**src/rtl/cache_controller_nway_if.sv**
```systemverilog
// Signal bundle between the requester/backing memory and cache_controller_nway.
// master = requester plus memory model, slave = the cache controller.
interface cache_controller_nway_if #(
    parameter int ADDR_W = 16,
    parameter int DATA_W = 8,
    parameter int CNT_W  = 16
);
    logic              req_valid;
    logic              opcode;
    logic [ADDR_W-1:0] addr;
    logic [DATA_W-1:0] wdata;
    logic              req_ready;
    logic [DATA_W-1:0] rdata;
    logic              ready;
    logic              mem_req;
    logic              mem_we;
    logic [ADDR_W-1:0] mem_addr;
    logic [DATA_W-1:0] mem_wdata;
    logic [DATA_W-1:0] mem_rdata;
    logic              mem_ack;
    logic [CNT_W-1:0]  hit_cnt;
    logic [CNT_W-1:0]  miss_cnt;

    modport master (
        output req_valid, opcode, addr, wdata, mem_rdata, mem_ack,
        input  req_ready, rdata, ready, mem_req, mem_we, mem_addr, mem_wdata,
               hit_cnt, miss_cnt
    );

    modport slave (
        input  req_valid, opcode, addr, wdata, mem_rdata, mem_ack,
        output req_ready, rdata, ready, mem_req, mem_we, mem_addr, mem_wdata,
               hit_cnt, miss_cnt
    );
endinterface

```
**src/rtl/cache_controller_nway.sv**
```systemverilog
// N-way set-associative write-back/write-allocate cache controller with
// true-LRU age replacement and saturating hit/miss statistics.
module cache_controller_nway #(
    parameter int ADDR_W = 16,
    parameter int DATA_W = 8,
    parameter int WAYS   = 4,
    parameter int SETS   = 16,
    parameter int CNT_W  = 16
) (
    input logic                    clk,
    input logic                    rst_b,
    cache_controller_nway_if.slave bus
);
    localparam int IDX_W = $clog2(SETS);
    localparam int TAG_W = ADDR_W - IDX_W;
    localparam int WAY_W = $clog2(WAYS);
    localparam logic [WAY_W-1:0] AGE_MAX = WAY_W'(WAYS - 1);
    localparam logic [CNT_W-1:0] CNT_MAX = '1;

    localparam logic [1:0] S_IDLE      = 2'd0;
    localparam logic [1:0] S_LOOKUP    = 2'd1;
    localparam logic [1:0] S_WRITEBACK = 2'd2;
    localparam logic [1:0] S_REFILL    = 2'd3;

    logic [1:0]        r_state;
    logic              r_op;
    logic [ADDR_W-1:0] r_addr;
    logic [DATA_W-1:0] r_wdata;
    logic [WAY_W-1:0]  r_victim;
    logic              r_ready;
    logic [DATA_W-1:0] r_rdata;
    logic              r_mem_req;
    logic              r_mem_we;
    logic [ADDR_W-1:0] r_mem_addr;
    logic [DATA_W-1:0] r_mem_wdata;
    logic [CNT_W-1:0]  r_hit_cnt;
    logic [CNT_W-1:0]  r_miss_cnt;

    logic [WAYS-1:0]   r_valid [SETS];
    logic [WAYS-1:0]   r_dirty [SETS];
    logic [TAG_W-1:0]  r_tag   [SETS][WAYS];
    logic [DATA_W-1:0] r_data  [SETS][WAYS];
    logic [WAY_W-1:0]  r_age   [SETS][WAYS];

    logic [IDX_W-1:0]  w_idx;
    logic [TAG_W-1:0]  w_tag;
    logic              w_hit;
    logic [WAY_W-1:0]  w_hit_way;
    logic              w_has_inv;
    logic [WAY_W-1:0]  w_inv_way;
    logic [WAY_W-1:0]  w_old_way;
    logic [WAY_W-1:0]  w_victim;
    logic              w_victim_dirty;
    logic              w_lookup;
    logic              w_refill_done;
    logic              w_touch;
    logic [WAY_W-1:0]  w_touch_way;

    assign w_idx = r_addr[IDX_W-1:0];
    assign w_tag = r_addr[ADDR_W-1:IDX_W];

    // NOTE: every output gets a default first so no latch is inferred.
    always_comb begin
        w_hit     = 1'b0;
        w_hit_way = '0;
        w_has_inv = 1'b0;
        w_inv_way = '0;
        w_old_way = '0;
        // Scanning downwards leaves the lowest-index invalid way selected.
        for (int w = WAYS - 1; w >= 0; w--) begin
            if (r_valid[w_idx][w] && (r_tag[w_idx][w] == w_tag)) begin
                w_hit     = 1'b1;
                w_hit_way = WAY_W'(w);
            end
            if (!r_valid[w_idx][w]) begin
                w_has_inv = 1'b1;
                w_inv_way = WAY_W'(w);
            end
            if (r_age[w_idx][w] == AGE_MAX) begin
                w_old_way = WAY_W'(w);
            end
        end
        w_victim = w_has_inv ? w_inv_way : w_old_way;
    end

    assign w_victim_dirty = r_valid[w_idx][w_victim] & r_dirty[w_idx][w_victim];
    assign w_lookup       = (r_state == S_LOOKUP);
    assign w_refill_done  = (r_state == S_REFILL) && bus.mem_ack;
    assign w_touch        = (w_lookup && w_hit) || w_refill_done;
    assign w_touch_way    = w_lookup ? w_hit_way : r_victim;

    always_ff @(posedge clk or negedge rst_b) begin
        if (!rst_b) begin
            r_state     <= S_IDLE;
            r_op        <= 1'b0;
            r_addr      <= '0;
            r_wdata     <= '0;
            r_victim    <= '0;
            r_ready     <= 1'b0;
            r_rdata     <= '0;
            r_mem_req   <= 1'b0;
            r_mem_we    <= 1'b0;
            r_mem_addr  <= '0;
            r_mem_wdata <= '0;
            r_hit_cnt   <= '0;
            r_miss_cnt  <= '0;
        end else begin
            r_ready <= 1'b0;
            case (r_state)
                S_IDLE: begin
                    if (bus.req_valid) begin
                        r_op    <= bus.opcode;
                        r_addr  <= bus.addr;
                        r_wdata <= bus.wdata;
                        r_state <= S_LOOKUP;
                    end
                end
                S_LOOKUP: begin
                    if (w_hit) begin
                        if (!r_op) r_rdata <= r_data[w_idx][w_hit_way];
                        if (r_hit_cnt != CNT_MAX) r_hit_cnt <= r_hit_cnt + CNT_W'(1);
                        r_ready <= 1'b1;
                        r_state <= S_IDLE;
                    end else begin
                        if (r_miss_cnt != CNT_MAX) r_miss_cnt <= r_miss_cnt + CNT_W'(1);
                        r_victim  <= w_victim;
                        r_mem_req <= 1'b1;
                        if (w_victim_dirty) begin
                            r_mem_we    <= 1'b1;
                            r_mem_addr  <= {r_tag[w_idx][w_victim], w_idx};
                            r_mem_wdata <= r_data[w_idx][w_victim];
                            r_state     <= S_WRITEBACK;
                        end else begin
                            r_mem_we   <= 1'b0;
                            r_mem_addr <= r_addr;
                            r_state    <= S_REFILL;
                        end
                    end
                end
                S_WRITEBACK: begin
                    // mem_req stays high; only direction and address change.
                    if (bus.mem_ack) begin
                        r_mem_we   <= 1'b0;
                        r_mem_addr <= r_addr;
                        r_state    <= S_REFILL;
                    end
                end
                default: begin
                    if (bus.mem_ack) begin
                        if (!r_op) r_rdata <= bus.mem_rdata;
                        r_mem_req <= 1'b0;
                        r_ready   <= 1'b1;
                        r_state   <= S_IDLE;
                    end
                end
            endcase
        end
    end

    always_ff @(posedge clk or negedge rst_b) begin
        if (!rst_b) begin
            for (int s = 0; s < SETS; s++) begin
                r_valid[s] <= '0;
                r_dirty[s] <= '0;
            end
        end else if (w_lookup && w_hit && r_op) begin
            r_dirty[w_idx][w_hit_way] <= 1'b1;
        end else if (w_refill_done) begin
            r_valid[w_idx][r_victim] <= 1'b1;
            r_dirty[w_idx][r_victim] <= r_op;
        end
    end

    // NOTE: tag and data arrays carry no reset; the valid bits gate their use.
    always_ff @(posedge clk) begin
        if (w_lookup && w_hit && r_op) begin
            r_data[w_idx][w_hit_way] <= r_wdata;
        end else if (w_refill_done) begin
            r_tag[w_idx][r_victim]  <= w_tag;
            r_data[w_idx][r_victim] <= r_op ? r_wdata : bus.mem_rdata;
        end
    end

    // NOTE: non-blocking updates mean every comparison sees the pre-access ages.
    always_ff @(posedge clk or negedge rst_b) begin
        if (!rst_b) begin
            for (int s = 0; s < SETS; s++) begin
                for (int w = 0; w < WAYS; w++) begin
                    r_age[s][w] <= WAY_W'(w);
                end
            end
        end else if (w_touch) begin
            for (int w = 0; w < WAYS; w++) begin
                if (WAY_W'(w) == w_touch_way) begin
                    r_age[w_idx][w] <= '0;
                end else if (r_age[w_idx][w] < r_age[w_idx][w_touch_way]) begin
                    r_age[w_idx][w] <= r_age[w_idx][w] + WAY_W'(1);
                end
            end
        end
    end

    assign bus.req_ready = (r_state == S_IDLE);
    assign bus.ready     = r_ready;
    assign bus.rdata     = r_rdata;
    assign bus.mem_req   = r_mem_req;
    assign bus.mem_we    = r_mem_we;
    assign bus.mem_addr  = r_mem_addr;
    assign bus.mem_wdata = r_mem_wdata;
    assign bus.hit_cnt   = r_hit_cnt;
    assign bus.miss_cnt  = r_miss_cnt;
endmodule

```
**src/flat_wrapper.sv**
```systemverilog
// flat-port wrapper written by rule: the top's interface ports become plain ports
module cache_controller_nway_flat 
#(
    parameter int ADDR_W = 16,
    parameter int DATA_W = 8,
    parameter int WAYS   = 4,
    parameter int SETS   = 16,
    parameter int CNT_W  = 16
)
  (clk, rst_b, bus_req_valid, bus_opcode, bus_addr, bus_wdata, bus_mem_rdata, bus_mem_ack, bus_req_ready, bus_rdata, bus_ready, bus_mem_req, bus_mem_we, bus_mem_addr, bus_mem_wdata, bus_hit_cnt, bus_miss_cnt);
  cache_controller_nway_if #(.ADDR_W(ADDR_W), .DATA_W(DATA_W), .CNT_W(CNT_W)) bus_i ();
  input logic clk;
  input logic rst_b;
  input wire logic [$bits(bus_i.req_valid)-1:0] bus_req_valid;
  input wire logic [$bits(bus_i.opcode)-1:0] bus_opcode;
  input wire logic [$bits(bus_i.addr)-1:0] bus_addr;
  input wire logic [$bits(bus_i.wdata)-1:0] bus_wdata;
  input wire logic [$bits(bus_i.mem_rdata)-1:0] bus_mem_rdata;
  input wire logic [$bits(bus_i.mem_ack)-1:0] bus_mem_ack;
  output wire logic [$bits(bus_i.req_ready)-1:0] bus_req_ready;
  output wire logic [$bits(bus_i.rdata)-1:0] bus_rdata;
  output wire logic [$bits(bus_i.ready)-1:0] bus_ready;
  output wire logic [$bits(bus_i.mem_req)-1:0] bus_mem_req;
  output wire logic [$bits(bus_i.mem_we)-1:0] bus_mem_we;
  output wire logic [$bits(bus_i.mem_addr)-1:0] bus_mem_addr;
  output wire logic [$bits(bus_i.mem_wdata)-1:0] bus_mem_wdata;
  output wire logic [$bits(bus_i.hit_cnt)-1:0] bus_hit_cnt;
  output wire logic [$bits(bus_i.miss_cnt)-1:0] bus_miss_cnt;
  assign bus_i.req_valid = bus_req_valid;
  assign bus_i.opcode = bus_opcode;
  assign bus_i.addr = bus_addr;
  assign bus_i.wdata = bus_wdata;
  assign bus_i.mem_rdata = bus_mem_rdata;
  assign bus_i.mem_ack = bus_mem_ack;
  assign bus_req_ready = bus_i.req_ready;
  assign bus_rdata = bus_i.rdata;
  assign bus_ready = bus_i.ready;
  assign bus_mem_req = bus_i.mem_req;
  assign bus_mem_we = bus_i.mem_we;
  assign bus_mem_addr = bus_i.mem_addr;
  assign bus_mem_wdata = bus_i.mem_wdata;
  assign bus_hit_cnt = bus_i.hit_cnt;
  assign bus_miss_cnt = bus_i.miss_cnt;
  cache_controller_nway #(.ADDR_W(ADDR_W), .DATA_W(DATA_W), .WAYS(WAYS), .SETS(SETS), .CNT_W(CNT_W)) u_core (.clk(clk), .rst_b(rst_b), .bus(bus_i));
endmodule
```
**config.mk**
```make
export PLATFORM = asap7
export DESIGN_NAME = cache_controller_nway_flat
export DESIGN_NICKNAME = d
export VERILOG_FILES = /design/src/rtl/cache_controller_nway_if.sv /design/src/rtl/cache_controller_nway.sv /design/src/flat_wrapper.sv
export SDC_FILE = /design/constraint.sdc
export NUM_CORES = 2
export LEC_CHECK = 0
export BUFFER_PORTS_ARGS = -buffer_cell BUFx2_ASAP7_75t_R
export CORE_MARGIN = 1
export CORE_UTILIZATION = 40
export CORNER = WC
export DETAILED_ROUTE_END_ITERATION = 8
export SLEW_MARGIN = 20
export SYNTH_ARGS = -nofsm -noshare
export SYNTH_HDL_FRONTEND = slang
export SYNTH_SLANG_ARGS = --single-unit
```
**constraint.sdc**
```tcl
# times in ps, capacitances in fF
create_clock -name clk -period 872 [get_ports clk]
set_input_delay 174.4 -clock clk [delete_from_list [all_inputs] [get_ports clk]]
set_output_delay 174.4 -clock clk [all_outputs]
set_load 5 [all_outputs]
```
==> run_results.csv <==
group,metric,value,unit
power_and_ir_drop,p_comb_share,53.8,%
sta,finalMaxSlewViolations,0,
cts,cts-htree-levels,3,
floorplan,floorplan.core_area,3020,um^2
sta,worst_slew_pin_slew,253,ps
global_route,grt_pass1_wl,49600,um
cts,tritoncts,"done",
critical_path,rrSetupSlack,-170,ps
critical_path,regToRegStartpoint,"u_core.r_addr[1]",
logic_synthesis,netlist_instances,9491,
power_and_ir_drop,power.switching,0.00432,W
routing,routedLengthm2,13100,um
cts,holdBufCountCts,0,
final_layout,fin_area,1340,um^2
global_route,vias_in_the_first_global_route,77000,
critical_path,worst_ep_required_time,1001,ps
cts,worst_setup_hold_path_clk_slew,22,ps
placement,detailedPlace.worstSlack,-198,ps
routing,viasPerCell,8.50,
logic_synthesis,postSynth.asyncResetShare,21.6,%
sta,max_freq,960,MHz
critical_path,endpoint_kind,"flip-flop",
routing,finalWirelength,35300,um
routing,wl_m4,4120,um
routing,detailroute.via_count,91600,
power_and_ir_drop,power_per_cell_area,8660,nW/um^2
sta,timing_hold_violations_final,0,
sta,fin_crit,1042,ps
logic_synthesis,synth.ff_latch_count,1632,
hold_path,worstHoldPathType,"in -> async",
sta,fin_skew,23.4,ps
cts,cts-buffers-inserted,100,
power_and_ir_drop,clockPowerShare,14.8,%
final_layout,nNetsFinal,10100,
job,drv_cap,0,
global_route,globalRoute.busiestLayer,"M2",
final_layout,area_delta_synth_final,10.5,%
logic_synthesis,synthDistinctLibCells,48,
logic_synthesis,synth.cell_area,1220,um^2
logic_synthesis,yosys_warnings,1,
sta,layout_setup_ws,-170,ps
sta,report.final.setup_viol,758,
power_and_ir_drop,p_int,0.00730,W
critical_path,worstSetupPathType,"reg -> reg",
routing,detail-route-antenna-nets,0,
power_and_ir_drop,sw_frac_of_total,37.1,%
critical_path,critPathArrivalTime,1171,ps
global_route,gr_util_m2,29.4,%
sta,max-slew-margin-rel,21.1,%
final_layout,final_layout_size_suffix_gt1_share,36.8,%
power_and_ir_drop,power.static_leakage,15500,nW
critical_path,r2r_end,"u_core.r_age[77]",
cts,tritoncts_num_sinks,1632,
placement,hpwl,24200,um
global_route,pin_count_of_the_biggest_net_entering_global_routing,131,
routing,number_of_iterations_in_the_first_detailed_routing_pass,4,
logic_synthesis,most_instantiated_flip_flop_cell_in_the_synthesis_netlist,"DFFHQNx1",
final_layout,layout_common_cells,"NAND2x1 (1795), OA21x2 (1359), DFFHQNx1 (1280)",
logic_synthesis,syn_avg_cell_area,0.128,um^2
power_and_ir_drop,p_seq_share,31.5,%
floorplan,initial_utilization,40.3,%
cts,clock_network_latency_to_the_later_pin_of_the_worst_skew_pair,175,ps
critical_path,worstPathMaxFanout,11,
status,run_status,"finished with violations",
global_route,groute.layer.m4.usage,3.32,%
routing,detail_route.drc_violations,0,
status,violations_in_the_final_reports,"negative setup slack",
floorplan,boundaryPins,105,
cts,cts_root_buffer,"BUFx16f",
placement,placed_cell_area,1270,um^2
sta,rsz0062_at_grt,"yes",
critical_path,r2r.worst_path.cells,21,
floorplan,dieArea,3270,um^2
final_layout,post-route-util,44.5,%
sta,final_setup_tns,-89154,ps
sta,hold_slack,19.0,ps
floorplan,placementRows,203,
final_layout,antenna_diodes,0,
placement,buffer_ports.inserted,104,
routing,initialDrtViolationCount,2100,
global_route,grt-ovfl-total,0,
global_route,globalRouteTotalUtil,12.4,%
routing,routed_wire_length_per_instance,3.27,um
sta,post-route-period-util,120,%
power_and_ir_drop,vdd_ir_drop_max,3950,uV
cts,max-clock-path-buffers,4,
floorplan,die_w,57.2,um
logic_synthesis,synth-seq-area-share,41.6,%
floorplan,die_y,57.2,um
routing,m3_wirelength,17100,um
final_layout,layout_commonest_cell,"NAND2x1",
global_route,groute.layer.m3.usage,25.3,%
critical_path,setup.worst_path.start_class,"flip-flop",
placement,gp_congestion,0.614,
repair_timing:
action	4_1_cts	5_1_grt
gates cloned	15	10
gates resized for setup	152	98
setup endpoints to repair	760	766
pin swaps	28	44
setup buffers	23	22
stage by stage:
stage,std cells,total power [W]
after floorplan,9842,0.00840
after global placement,10500,0.00957
after detailed placement,10500,0.00961
after CTS,10700,0.0115
after global routing,10800,0.0119
final,10800,0.0116
power by group through the flow:
stage | Combinational (W) | Clock [W] | Sequential (W)
floorplan | 0.00477 | 0 | 0.00363
detailed placement | 0.00590 | 0 | 0.00371
CTS | 0.00607 | 0.00172 | 0.00366
global placement | 0.00587 | 0 | 0.00371
global route | 0.00646 | 0.00178 | 0.00370
finish | 0.00626 | 0.00172 | 0.00366
synth_stat cells, types with 113 or more instances:
master	instances	area, um^2
AND2x2	143	12.5
AND3x1	182	15.9
AO21x1	365	31.9
BUFx2	820	59.8
DFFASRHQNx1	352	133
DFFHQNx1	1280	373
INVx1	778	34.0
NAND2x1	1811	158
NOR2x1	263	23.0
OA211x2	626	73.0
OA21x2	1359	139
OAI21x1	113	13.2
OR2x2	159	13.9
OR3x1	598	52.3
how the worst max path moves through the flow:
stage,from,slack [ps],endpoint,depth (start not counted)
finish,u_core.r_addr[1],-170,u_core.r_age[77],21
global route,u_core.r_addr[1],-180,u_core.r_age[20],20
CTS,u_core.r_addr[1],-157,u_core.r_age[106],22
detailed placement,u_core.r_addr[1],-198,u_core.r_age[20],19
global placement,u_core.r_addr[1],-195,u_core.r_age[68],19
floorplan,u_core.r_addr[1],-108,u_core.r_age[48],18
sequential cells by signal, indices dropped and copies added, names as in the netlist:
register and count:
u_core.bus.hit_cnt 16, u_core.bus.mem_addr 16, u_core.bus.mem_req 1, u_core.bus.mem_wdata 8, u_core.bus.mem_we 1, u_core.bus.miss_cnt 16, u_core.bus.rdata 8, u_core.bus.ready 1
u_core.r_addr 16, u_core.r_age 128, u_core.r_data 512, u_core.r_dirty 64, u_core.r_op 1, u_core.r_state 2, u_core.r_tag 768, u_core.r_valid 64
u_core.r_victim 2, u_core.r_wdata 8
kinds of logic (layout without fill, tap and decap cells):
family	count (synthesis)	in the layout	share of synthesized area, %
AO/OA/AOI/OAI	2794	2794	24.9
XOR/XNOR	48	48	0.633
adder cells (fa/ha/maj)	3	4	0.0335
buffers and inverters	1706	2028	8.61
flip-flops	1632	1632	41.6
other	1	352	0.00359
AND/OR/NAND/NOR	3307	3307	24.1
critical path: stages, from the launching register on:
cell	delay (ps)
DFFASRHQNx1	89
BUFx6f	37
BUFx6f	42
BUFx12f	42
BUFx4f	42
NAND2x1	16
OA211x2	53
OA33x2	57
AND2x2	44
XNOR2x2	49
AND3x1	43
AND5x2	74
AND2x4	35
AO221x2	52
AOI221x1	36
BUFx3	45
NAND2x2	23
BUFx3	32
MAJx3	61
BUFx6f	41
AO21x1	31
AO32x1	37
layout make-up:
type,count,area (um^2)
clock buffers,159,53.0
clock inverters,23,2.51
fillers,14500,1670
inverters,782,35.2
multi-input cells,6153,609
flip-flops and latches,1632,507
well taps,611,17.8
tie cells,352,15.4
repair buffers,1064,104
per-layer routing:
layer / up-vias / share of wire (%)
M7: - / 0
M6: 0 / 0.023
M5: 10 / 2.8
M4: 506 / 12
M3: 6220 / 48
M2: 52200 / 37
M1: 32600 / -
(Power assumes the default switching activity.)
